<file path="config.mk">
export PLATFORM = asap7
export DESIGN_NAME = counter_sweep_ctrl
export DESIGN_NICKNAME = d
export VERILOG_FILES = /design/src/rtl/counter_sweep_ctrl.sv
export SDC_FILE = /design/constraint.sdc
export NUM_CORES = 1
export LEC_CHECK = 0
export ABC_AREA = 1
export BUFFER_PORTS_ARGS = -buffer_cell BUFx2_ASAP7_75t_R
export CAP_MARGIN = 25
export CORE_MARGIN = 0.5
export CORE_UTILIZATION = 64
export CORNER = WC
export CTS_BUF_LIST = BUFx16f_ASAP7_75t_R
export CTS_CLUSTER_DIAMETER = 30
export DETAILED_ROUTE_END_ITERATION = 10
export HOLD_SLACK_MARGIN = 3.0
export PLACE_DENSITY = 0.84
export SLEW_MARGIN = 20
export SYNTH_ARGS = -nofsm -noshare
export SYNTH_HDL_FRONTEND = slang
export SYNTH_SLANG_ARGS = --single-unit
</file>
<file path="constraint.sdc">
# times in ps, capacitances in fF
create_clock -name clk -period 1010 [get_ports clk]
set_input_delay 202 -clock clk [delete_from_list [all_inputs] [get_ports clk]]
set_output_delay 202 -clock clk [all_outputs]
set_load 1 [all_outputs]
</file>
<file path="src/rtl/counter_sweep_ctrl.sv">
// counter_sweep_ctrl: drives an external up/down counter through a programmed
// number of lo->hi->lo sweeps, with a hold (dwell) at each turnaround.
// The counter follows enable/direction and its new value returns on count_in
// one cycle later, so enable is dropped in the same cycle a limit is seen.
module counter_sweep_ctrl (
    input  logic       clk,
    input  logic       rst,
    input  logic       start,
    input  logic       stop,
    input  logic [6:0] lo_limit,
    input  logic [6:0] hi_limit,
    input  logic [3:0] dwell,
    input  logic [3:0] n_sweeps,
    input  logic [6:0] count_in,
    output logic       enable,
    output logic       direction,
    output logic       busy,
    output logic       done,
    output logic       err,
    output logic [3:0] sweeps_left
);

    typedef enum logic [2:0] {
        S_IDLE,
        S_ALIGN,
        S_UP,
        S_DWELL_HI,
        S_DOWN,
        S_DWELL_LO
    } state_t;

    state_t     state_q, state_d;
    logic [6:0] lo_q, lo_d;
    logic [6:0] hi_q, hi_d;
    logic [3:0] dwell_q, dwell_d;
    logic [3:0] dcnt_q, dcnt_d;
    logic [3:0] sweeps_q, sweeps_d;
    logic       dir_q, dir_d;
    logic       done_q, done_d;
    logic       err_q, err_d;

    // State and program registers; reset clears everything back to IDLE.
    always_ff @(posedge clk) begin
        if (rst) begin
            state_q  <= S_IDLE;
            lo_q     <= '0;
            hi_q     <= '0;
            dwell_q  <= '0;
            dcnt_q   <= '0;
            sweeps_q <= '0;
            dir_q    <= 1'b0;
            done_q   <= 1'b0;
            err_q    <= 1'b0;
        end else begin
            state_q  <= state_d;
            lo_q     <= lo_d;
            hi_q     <= hi_d;
            dwell_q  <= dwell_d;
            dcnt_q   <= dcnt_d;
            sweeps_q <= sweeps_d;
            dir_q    <= dir_d;
            done_q   <= done_d;
            err_q    <= err_d;
        end
    end

    // Next-state and counter-enable logic; stop overrides any limit match.
    always_comb begin
        state_d  = state_q;
        lo_d     = lo_q;
        hi_d     = hi_q;
        dwell_d  = dwell_q;
        dcnt_d   = dcnt_q;
        sweeps_d = sweeps_q;
        dir_d    = dir_q;
        done_d   = 1'b0;
        err_d    = 1'b0;
        enable   = 1'b0;

        case (state_q)
            S_IDLE: begin
                if (start) begin
                    if (lo_limit < hi_limit) begin
                        lo_d     = lo_limit;
                        hi_d     = hi_limit;
                        dwell_d  = dwell;
                        sweeps_d = n_sweeps;
                        dcnt_d   = '0;
                        // Pre-set the direction so the first ALIGN cycle
                        // already moves toward lo.
                        dir_d    = (count_in < lo_limit);
                        state_d  = S_ALIGN;
                    end else begin
                        err_d = 1'b1;
                    end
                end
            end
            S_ALIGN: begin
                if (count_in == lo_q) begin
                    dir_d   = 1'b1;
                    state_d = S_UP;
                end else begin
                    enable = 1'b1;
                    dir_d  = (count_in < lo_q);
                end
            end
            S_UP: begin
                if (count_in == hi_q) begin
                    dcnt_d  = '0;
                    state_d = S_DWELL_HI;
                end else begin
                    enable = 1'b1;
                end
            end
            S_DWELL_HI: begin
                if (dcnt_q == dwell_q) begin
                    dcnt_d  = '0;
                    dir_d   = 1'b0;
                    state_d = S_DOWN;
                end else begin
                    dcnt_d = dcnt_q + 4'd1;
                end
            end
            S_DOWN: begin
                if (count_in == lo_q) begin
                    dcnt_d  = '0;
                    state_d = S_DWELL_LO;
                end else begin
                    enable = 1'b1;
                end
            end
            S_DWELL_LO: begin
                if (dcnt_q == dwell_q) begin
                    dcnt_d   = '0;
                    // A loaded 0 means 16 sweeps: 0 wraps to 15 and carries on.
                    sweeps_d = sweeps_q - 4'd1;
                    if (sweeps_q == 4'd1) begin
                        done_d  = 1'b1;
                        state_d = S_IDLE;
                    end else begin
                        dir_d   = 1'b1;
                        state_d = S_UP;
                    end
                end else begin
                    dcnt_d = dcnt_q + 4'd1;
                end
            end
            default: begin
                state_d = S_IDLE;
            end
        endcase

        if (stop && (state_q != S_IDLE)) begin
            enable   = 1'b0;
            state_d  = S_IDLE;
            sweeps_d = '0;
            dcnt_d   = '0;
            dir_d    = dir_q;
            done_d   = 1'b0;
        end

        // Keep the counter frozen in the very cycle reset is applied.
        if (rst) begin
            enable = 1'b0;
        end
    end

    assign direction   = dir_q;
    assign busy        = (state_q != S_IDLE);
    assign done        = done_q;
    assign err         = err_q;
    assign sweeps_left = sweeps_q;

endmodule

</file>
==> metrics.sh, run 1 <==
STATUS='complete, no violations'
FINAL_HOLD_VIOL_COUNT=0
CP-START-KIND='input port'
CTS.ROOT.BUFFER_CELL='BUFx16f'
POST_CTS_HOLD_BUFFER_COUNT=0
CRITICAL-PATH-TOP-DELAY-FAMILY='compound AO/OA/AOI/OAI gates'
FLOORPLAN.DIE_AREA_UM2=84.2
SYNTH_TOP_CELLS_BY_AREA='DFFHQNx1 (22%), AOI21x1 (9.0%), NAND2x1 (7.8%)'
CTS_RESIZED=0
PORT_BUFFERS=41
YS_DOMINANT_REG_CELL='DFFHQNx1'
CRITICAL-PATH-SLOWEST-CELL='AO21x1'
MAX-SLEW-MARGIN-REL_PCT=25.7
ROUTED_WIRELENGTH_UM=695
PEAKVDDDROP_V=0.00107
SYNTH.AVG_CELL_AREA_UM2=0.118
LAYOUT-DRIVE-GT1-SHARE_PCT=34.0
ROWS=30
SYNTH_SIMPLE_GATE_AREA_SHARE_PCT=29.8
IO_PINS=42
WHS_ENDPOINT='direction'
SYNTH.DISTINCT_CELLS=34
DRT-INITIAL-DRC-COUNT=10
INSERTION_DELAY_PS=56
REPORT.FINAL.SETUP_VIOL=0
FIN_SETUP_TNS_PS=0
TIGHTESTPINTRANSITION_PS=238
GLOBALPLACE.CONGESTION=0.557
NUM_ANTENNA_CELLS=0
POWER_mW=0.186
DRV_SLEW=0
DELAY_OF_THE_SLOWEST_CELL_ON_THE_WORST_PATH_PS=134
COMBINATIONAL_FAMILY_WITH_THE_MOST_AREA_AFTER_SYNTHESIS='simple AND/OR/NAND/NOR gates'
SYN_NETS=395
GRT_USAGE_PCT=10.9
AREA_GROWTH_PCT=13.0
CTS-BUFFERS-INSERTED=5
DETAILEDPLACEMENTHPWL_UM=553
WORSTPATHREQUIRED_PS=808
POST-CTS-SETUP-BUFFER-COUNT=0
DIE_X_UM=9.18
INITIAL_UTILIZATION_PCT=65.2
REG2REGPATHDEPTH=6
GRT_FIRST_PASS_WIRELENGTH_MM=1.20
TERMINUS_OF_THE_CRITICAL_FLOP_TO_FLOP_PATH='dwell_q[3]'
MOSTFREQUENTLAYOUTCELLS='INVx1 (56), BUFx2 (42), NAND2x1 (38)'
CTS_MAX_LEVEL=2
RR_STARTPOINT='state_q[0]'
VERTICAL_DIE_DIMENSION_UM=9.18
FRACTION_OF_POST_SYNTHESIS_CELL_AREA_IN_THE_TOP_CELL_TYPE_BY_AREA_PCT=21.8
SYNTH-COMPOUND-AREA-SHARE_PCT=26.2
FINAL_ANTENNA_NET_COUNT=0
FIRST_GLOBAL_VIAS=2926
CLOCK_PIN_SLEW_ON_THE_WORST_SETUP_AND_HOLD_PATHS_PS=15
SYNTH.CELL_AREA_UM2=42.8
FINAL_AREA_UM2=48.4
WORST-SETUP-PATH-TYPE='in2out'
POWER_LEAKAGE_nW=555
PATH_BUF_INV=3
WORSTPATHARRIVAL_PS=534
CRIT_FANOUT=14
DOMINANT_CELL_TYPE_BY_AREA_AFTER_SYNTHESIS='DFFHQNx1'
NUM-NETS-FINAL=429
ROUTED-VIA-COUNT=2878
FINAL_COMMON_CELL='INVx1'
CLOCK_TREE_FROM_TRITONCTS='done'
SYNTH_XOR_AREA_SHARE_PCT=11.7
CELLPOWERDENSITY_mW_PER_MM2=3840
YOSYS.AREA_SHARE.ADDER_PCT=0.307
DRCVIOLATIONCOUNT=0
MIN-DELAY-START='direction'
YS_SEQ_AREA_SHARE_PCT=21.8
SETUP.WORST_PATH.END_CLASS='primary output'
CLOCK_SKEW_PS=3.13
GRT_SETUP_UNREPAIRED='false'
CRITICAL_PATH.CELL_CHAIN='BUFx2 -> AO21x1 -> INVx1 -> OA21x2 -> BUFx2'
FF2FF_SETUP_SLACK_PS=492
MAXIMUM_NUMBER_OF_PINS_ON_ONE_NET_BEFORE_GLOBAL_ROUTE_REPAIR=37
YS_WARN_COUNT=1
CRITICAL-PATH-TOP-CELL-BY-COUNT='BUFx2'
VIAS_PER_CELL=6.30
SYNTH_SEQ_CELLS=32
FINAL_MIN_PERIOD_OVER_CLOCK_PERIOD_PCT=72.9
CLOCK_TREE_SINKS=32
DETAIL_ROUTE.FIRST_PASS.ITERATIONS=4
SUM_OF_OVERFLOW_ACROSS_ALL_LAYERS_AFTER_GLOBAL_ROUTING=0
MIN_DELAY_PATH_DEPTH=3
MAXCAP_VIOL_COUNT=0
PLACEDINSTANCEAREA_UM2=46.0
SYNTHARSTFLOPSHARE_PCT=0
ROUTEDWLPERCELL_UM=1.52
F_MAX_MHz=1360
FINAL.MIN_CLOCK_PERIOD_PS=736
CLK_PATH_BUF_DEPTH=2
HOLD_CLASS='reg2reg'
STD_CELL_CORE_AREA_UM2=65.6
SYNTHCELLS=362
[registers in the layout, summed over array words and instances (netlist names), 3 cells and up]
name / flops
lo_q: 7
sweeps_left: 4
state_q: 3
dwell_q: 4
dcnt_q: 4
hi_q: 7
[power by group]
part	switching [mW]	internal, mW
Combinational	0.0523	0.0353
Clock	0.0145	0.0376
Sequential	0.00586	0.0397
[final cells by class]
| type | instances | area, um2 |
|---|---|---|
| Multi-Input combinational cell | 254 | 29.1 |
| Fill cell | 360 | 17.2 |
| Sequential cell | 32 | 9.33 |
| Timing Repair Buffer | 42 | 3.06 |
| Inverter | 61 | 2.77 |
| Clock buffer | 7 | 2.25 |
| Tap cell | 60 | 1.75 |
| Clock inverter | 1 | 0.102 |
[cell usage after synthesis (all sizes together) (8+ instances only)]
cell,count
AND2,11
AOI21,33
BUF,15
DFFHQN,32
AO21,8
OAI21,21
AND3,12
NOR2,40
INV,61
XNOR2,11
OA21,22
NAND3,12
XOR2,20
NAND2,43
[layer usage]
metal | vias to the layer above | wire [um] | global-route usage, %
M7 | - | 0 | 0
M6 | 0 | 0 | 0
M5 | 0 | 12 | 2.55
M4 | 23 | 41 | 2.16
M3 | 124 | 386 | 24.8
M2 | 1513 | 254 | 22.4
M1 | 1218 | - | -
[cells by family after synthesis]
kind of cell,count (synthesis)
buf+inv,76
flops,32
simple gates,124
fa+ha+maj,1
compound gates,98
xor+xnor,31
[metrics by stage]
step / cells / hold WS (ps) / util, % / worst slack, ps
4_1_cts: 457 / 107 / 73.7 / 275
3_5_place_dp: 449 / 107 / 70.1 / 284
5_1_grt: 457 / 112 / 73.7 / 263
3_3_place_gp: 449 / 105 / 70.1 / 292
2_1_floorplan: 362 / 105 / - / 375
6_report: 457 / 106 / 73.7 / 274
[worst max-delay path by stage]
stage | startpoint | cells past startpoint | endpoint | slack [ps]
after floorplan | count_in[6] | 6 | enable | 375
after global placement | rst | 5 | enable | 292
after detailed placement | rst | 5 | enable | 284
after CTS | rst | 5 | enable | 275
after global routing | rst | 5 | enable | 263
final | rst | 5 | enable | 274
[worst min-delay path, cell delays in order, from the launching register on]
cell	delay [ps]
DFFHQNx1	69
INVx1	17
OAI21x1	22
NOR2x2	15
Power figures use the tool's default switching activity.
==> inputs of run 2 (changes only) <==
Settings changed: CORE_UTILIZATION 64 to 53, PLACE_DENSITY 0.84 to 0.74.
Clock period 1010 ps to 630 ps, I/O delays scaled along.
==> run 2 against run 1 <==
Net effect: clock skew down 0.35 ps; first-iteration DRC count up 20%; final cell count up 1.8%; non-clock buffer count up 2; clock-buffer cell count down 2; combinational power up 60%; sequential power up 60%; hold slack better by 0.30 ps; die area up 18%; global-route usage down 1.8 points; final area down 0.39%; core utilization down 13 points; critical endpoint unchanged; highest routed layer unchanged.
==> metrics.sh, run 2 (synthesis results as in run 1) <==
SETUP.WORST_PATH.END_CLASS='primary output'
STATUS='complete, no violations'
DIE_X_UM=9.99
ROUTED-VIA-COUNT=2840
PATH_BUF_INV=3
PATH_DEPTH=6
CTS_MAX_LEVEL=2
ROWS=33
MAXCAP_VIOL_COUNT=0
WORSTPATHREQUIRED_PS=504
WORSTPATHARRIVAL_PS=411
VIAS_PER_CELL=6.11
CRITICAL-PATH-SLOWEST-CELL='DFFHQNx1'
FINALCOREUTILIZATION_PCT=60.7
POST-CTS-SETUP-BUFFER-COUNT=0
CRITICAL-PATH-TOP-CELL-BY-COUNT='INVx1'
FINAL_ANTENNA_NET_COUNT=0
CLOCK_TREE_SINKS=32
DETAIL_ROUTE.FIRST_PASS.ITERATIONS=3
DR_WL_M4_UM=29
CLK_PATH_BUF_DEPTH=2
DRT-M2-WL_UM=273
MOSTFREQUENTLAYOUTCELLS='INVx1 (56), BUFx2 (43), NAND2x1 (38)'
POWER_LEAKAGE_nW=546
WORST-SETUP-PATH-TYPE='reg2out'
DR_WL_M3_UM=370
USE_M4_PCT=1.98
FIN_SETUP_TNS_PS=0
FINAL.MIN_CLOCK_PERIOD_PS=537
INITIAL_UTILIZATION_PCT=53.9
FF2FF_SETUP_SLACK_PS=192
GROUTE.LAYER.M3.USAGE_PCT=20.0
POWER.CLOCK.FRACTION_PCT=23.3
SWITCHINGPOWER_mW=0.114
MIN_DELAY_PATH_DEPTH=3
DRT-INITIAL-DRC-COUNT=12
LAYOUT-DRIVE-GT1-SHARE_PCT=34.3
POWER.SHARE.SEQUENTIAL_PCT=26.1
F_MAX_MHz=1860
IO_PINS=42
GRT_FIRST_PASS_WIRELENGTH_MM=1.17
NUM_ANTENNA_CELLS=0
MAX-SLEW-MARGIN-REL_PCT=57.6
ROUTEDWLPERCELL_UM=1.48
DETAILEDPLACEMENTHPWL_UM=567
GRT_USAGE_PCT=9.14
FINAL_COMMON_CELL='INVx1'
FLOORPLAN.DIE_AREA_UM2=99.7
GRT.BUSIEST_LAYER='M3'
CLOCK_SKEW_PS=2.78
ROUTED_WIRELENGTH_UM=687
CELLPOWERDENSITY_mW_PER_MM2=5800
AREA_GROWTH_PCT=12.6
CTS.ROOT.BUFFER_CELL='BUFx16f'
TIGHTESTPINTRANSITION_PS=136
STD_CELL_CORE_AREA_UM2=79.4
FINAL_MIN_PERIOD_OVER_CLOCK_PERIOD_PCT=85.2
MAXIMUM_NUMBER_OF_PINS_ON_ONE_NET_BEFORE_GLOBAL_ROUTE_REPAIR=29
CLOCK_PIN_SLEW_ON_THE_WORST_SETUP_AND_HOLD_PATHS_PS=14
CRITICAL-PATH-TOP-DELAY-FAMILY='flip-flops'
REPORT.FINAL.SETUP_VIOL=0
DELAY_OF_THE_SLOWEST_CELL_ON_THE_WORST_PATH_PS=113
PEAKVDDDROP_V=0.00202
FINAL_HOLD_VIOL_COUNT=0
GRT_SETUP_UNREPAIRED='false'
POST_CTS_HOLD_BUFFER_COUNT=0
WORST_SLACK_PS=93.3
CLOCK_TREE_FROM_TRITONCTS='done'
GLOBALPLACE.CONGESTION=0.580
REG2REGPATHDEPTH=6
GRTUSAGEM2_PCT=19.9
SHARE_COMB_OF_TOTAL_POWER_PCT=50.6
BIGGEST_REGS='hi_q: 7 flops, lo_q: 7 flops'
SUM_OF_OVERFLOW_ACROSS_ALL_LAYERS_AFTER_GLOBAL_ROUTING=0
POWER_mW=0.279
DPL_WORST_SLACK_PS=95.7
PORT_BUFFERS=41
CTS_RESIZED=0
DRV_SLEW=0
INSERTION_DELAY_PS=55
INTERNAL_PORTION_OF_TOTAL_POWER_mW=0.164
NUM-NETS-FINAL=431
VERTICAL_DIE_DIMENSION_UM=9.99
DRCVIOLATIONCOUNT=0
CRIT_FANOUT=6
CP-START-KIND='flip-flop'
CTS-BUFFERS-INSERTED=5
POWER_SWITCHING_SHARE_PCT=40.9
CRITICAL_PATH.CELL_CHAIN='INVx1 -> AND3x1 -> INVx1 -> AOI21x1 -> OA21x2 -> BUFx2'
HOLD_CLASS='reg2reg'
FIRST_GLOBAL_VIAS=2766
[run 2: power groups by stage]
stage                     clock network [mW]  logic [mW]  registers, mW
after floorplan                            0       0.127         0.0730
after global placement                     0       0.140         0.0740
after detailed placement                   0       0.141         0.0740
after CTS                             0.0656       0.142         0.0729
after global routing                  0.0675       0.148         0.0735
final                                 0.0652       0.141         0.0729
[run 2: worst reg2reg max path: stages, from the launching register on]
cell	delay, ps
DFFHQNx1	113
AND3x2	80
AND2x2	41
AND3x1	41
BUFx5	62
AND2x2	53
OA21x2	30
[run 2: path summary, 6_finish.rpt]
| kind | from | end |
|---|---|---|
| min reg2reg | direction | direction |
| max | state_q[0] | enable |
| max reg2reg | state_q[0] | hi_q[3] |
| min | direction | direction |
[run 2: final cells by class]
type	count	area (um2)
clock buffers	5	1.60
clock inverters	3	0.190
fillers	464	31.2
inverters	61	2.77
multi-input cells	254	29.1
flip-flops and latches	32	9.33
well taps	66	1.92
repair buffers	44	3.25
[run 2: metrics by stage]
stage	cell area (um2)	std cells	hold slack (ps)
3_5_place_dp	46.4	457	107
5_1_grt	48.2	465	112
6_report	48.2	465	106
3_3_place_gp	46.4	457	106
4_1_cts	48.2	465	107
2_1_floorplan	42.8	362	105
[run 2: routing by layer]
layer  part of all wire [%]  up-vias
M4                      4.2       27
M7                        0        -
M1                        -     1222
M3                       54       88
M6                        0        0
M2                       40     1503
M5                      1.9        0
==> inputs of run 3 (changes only) <==
--- a/constraint.sdc
+++ b/constraint.sdc
@@ -4,2 +4,2 @@
 set_output_delay 126 -clock clk [all_outputs]
-set_load 1 [all_outputs]
+set_load 10 [all_outputs]
==> run 3 against run 2 <==
Net effect: non-clock buffer count stayed put; flip-flop and latch count unchanged; critical path depth up 1; total power is 5.2% higher; global-route usage rose by 0.23 points; die area unchanged; hold slack worse by 1.5 ps; final cell count unchanged; sequential power barely moved; core utilization unchanged.
==> metrics.sh, run 3 (synthesis results as in run 1) <==
STATUS='complete, no violations'
CTS-BUFFERS-INSERTED=5
WORST-SETUP-PATH-TYPE='reg2out'
MAXCAP_VIOL_COUNT=0
CLOCK_PIN_SLEW_ON_THE_WORST_SETUP_AND_HOLD_PATHS_PS=14
DPL_WORST_SLACK_PS=66.5
DRV_SLEW=0
PEAKVDDDROP_V=0.00202
FINAL_COMMON_CELL='INVx1'
IO_PINS=42
CRITICAL-PATH-SLOWEST-CELL='DFFHQNx1'
FLOORPLAN.DIE_AREA_UM2=99.7
CRIT_FANOUT=5
LAYOUT-DRIVE-GT1-SHARE_PCT=34.3
ROUTED_WIRELENGTH_UM=697
CELLPOWERDENSITY_mW_PER_MM2=6100
POST_CTS_HOLD_BUFFER_COUNT=0
FINAL_MIN_PERIOD_OVER_CLOCK_PERIOD_PCT=91.1
SUM_OF_OVERFLOW_ACROSS_ALL_LAYERS_AFTER_GLOBAL_ROUTING=0
DIE_X_UM=9.99
GLOBALPLACE.CONGESTION=0.598
INTERNAL_PORTION_OF_TOTAL_POWER_mW=0.165
MAX-SLEW-MARGIN-REL_PCT=57.1
CLK_PATH_BUF_DEPTH=2
NUM_ANTENNA_CELLS=0
LAYOUT.FILLER_CELLS=457
VIAS_PER_CELL=6.19
WORST_SLACK_PS=56.2
DRCVIOLATIONCOUNT=0
CP-START-KIND='flip-flop'
CTS_MAX_LEVEL=2
WORSTPATHREQUIRED_PS=504
MOSTFREQUENTLAYOUTCELLS='INVx1 (56), BUFx2 (43), NAND2x1 (38)'
POWER_SWITCHING_SHARE_PCT=43.8
ROUTEDWLPERCELL_UM=1.50
CLOCK_TREE_SINKS=32
SWITCHINGPOWER_mW=0.129
FINAL_HOLD_VIOL_COUNT=0
POWER.CLOCK.FRACTION_PCT=22.2
AREA_GROWTH_PCT=12.6
PATH_DEPTH=7
FINAL_ANTENNA_NET_COUNT=0
ROWS=33
VERTICAL_DIE_DIMENSION_UM=9.99
DETAIL_ROUTE.FIRST_PASS.ITERATIONS=3
POWER.SHARE.SEQUENTIAL_PCT=24.8
POST-CTS-SETUP-BUFFER-COUNT=0
GRT_SETUP_UNREPAIRED='false'
PORT_BUFFERS=41
TIGHTESTPINTRANSITION_PS=137
MULTIINPUTGATEAREA_UM2=29.1
INSERTION_DELAY_PS=55
FIRST_GLOBAL_VIAS=2804
CLOCK_TREE_FROM_TRITONCTS='done'
GRT_USAGE_PCT=9.36
FINAL.MIN_CLOCK_PERIOD_PS=574
F_MAX_MHz=1740
REG2REGPATHDEPTH=7
HOLD_CLASS='reg2reg'
SHARE_COMB_OF_TOTAL_POWER_PCT=53.0
HOLD-WORST-SLACK_PS=105
CLOCK_SKEW_PS=3.04
ROUTED-VIA-COUNT=2880
WORSTPATHARRIVAL_PS=448
MIN_DELAY_PATH_DEPTH=3
CRITICAL-PATH-TOP-DELAY-FAMILY='compound AO/OA/AOI/OAI gates'
STD_CELL_CORE_AREA_UM2=79.4
INITIAL_UTILIZATION_PCT=53.9
DETAILEDPLACEMENTHPWL_UM=567
DELAY_OF_THE_SLOWEST_CELL_ON_THE_WORST_PATH_PS=101
SETUP.WORST_PATH.END_CLASS='primary output'
DRT-INITIAL-DRC-COUNT=18
CTS_RESIZED=0
POWER_LEAKAGE_nW=546
AREA.SEQUENTIAL_UM2=9.33
FIN_SETUP_TNS_PS=0
GRT_FIRST_PASS_WIRELENGTH_MM=1.20
CRITICAL_PATH.CELL_CHAIN='INVx3 -> AND3x1 -> INVx1 -> AOI21x1 -> AO21x1 -> OA21x2 -> BUFx2'
REPORT.FINAL.SETUP_VIOL=0
NUM-NETS-FINAL=431
CTS.ROOT.BUFFER_CELL='BUFx16f'
MAXIMUM_NUMBER_OF_PINS_ON_ONE_NET_BEFORE_GLOBAL_ROUTE_REPAIR=29
PATH_BUF_INV=3
BIGGEST_REGS='hi_q: 7 flops, lo_q: 7 flops'
-- run 3: cell counts in the layout (fill, tap and decap cells not counted) --
Identical to the previous run, type by type.
-- run 3: tightest hold or removal path, cell delays in order, from the launching register on --
cell and delay (ps):
DFFHQNx1 69, INVx1 18, OAI21x1 22, NOR2x2 15
-- run 3: final timing paths --
check / from / to / slack (ps)
setup / recovery: state_q[1] / enable / 56
hold / removal: direction / direction / 105
setup reg to reg: state_q[2] / sweeps_left[2] / 191
hold reg to reg: direction / direction / 105
-- run 3: through the flow --
step                      cells  area, um2  power (mW)  utilization [%]
after floorplan             362       42.8       0.214                -
after global placement      457       46.4       0.229             58.4
after detailed placement    457       46.4       0.230             58.4
after CTS                   465       48.2       0.295             60.7
after global routing        465       48.2       0.304             60.7
final                       465       48.2       0.294             60.7
-- run 3: power by group through the flow --
| stage | Sequential (mW) | Clock (mW) | Combinational (mW) |
|---|---|---|---|
| 6_report | 0.0729 | 0.0653 | 0.156 |
| 3_3_place_gp | 0.0740 | 0 | 0.155 |
| 3_5_place_dp | 0.0740 | 0 | 0.156 |
| 2_1_floorplan | 0.0730 | 0 | 0.141 |
| 4_1_cts | 0.0729 | 0.0656 | 0.156 |
| 5_1_grt | 0.0736 | 0.0678 | 0.163 |
-- run 3: routing by layer --
layer	GRT usage, %	routed length, um
M7	0	0
M6	0	0
M5	2.09	15
M4	2.02	37
M3	20.6	372
M2	20.2	271
-- run 3: layout make-up --
cell class	count	share of cell area, %
well taps	66	4.00
inverters	61	5.75
clock inverters	3	0.393
clock buffers	5	3.33
multi-input cells	254	60.4
flip-flops and latches	32	19.4
repair buffers	44	6.75
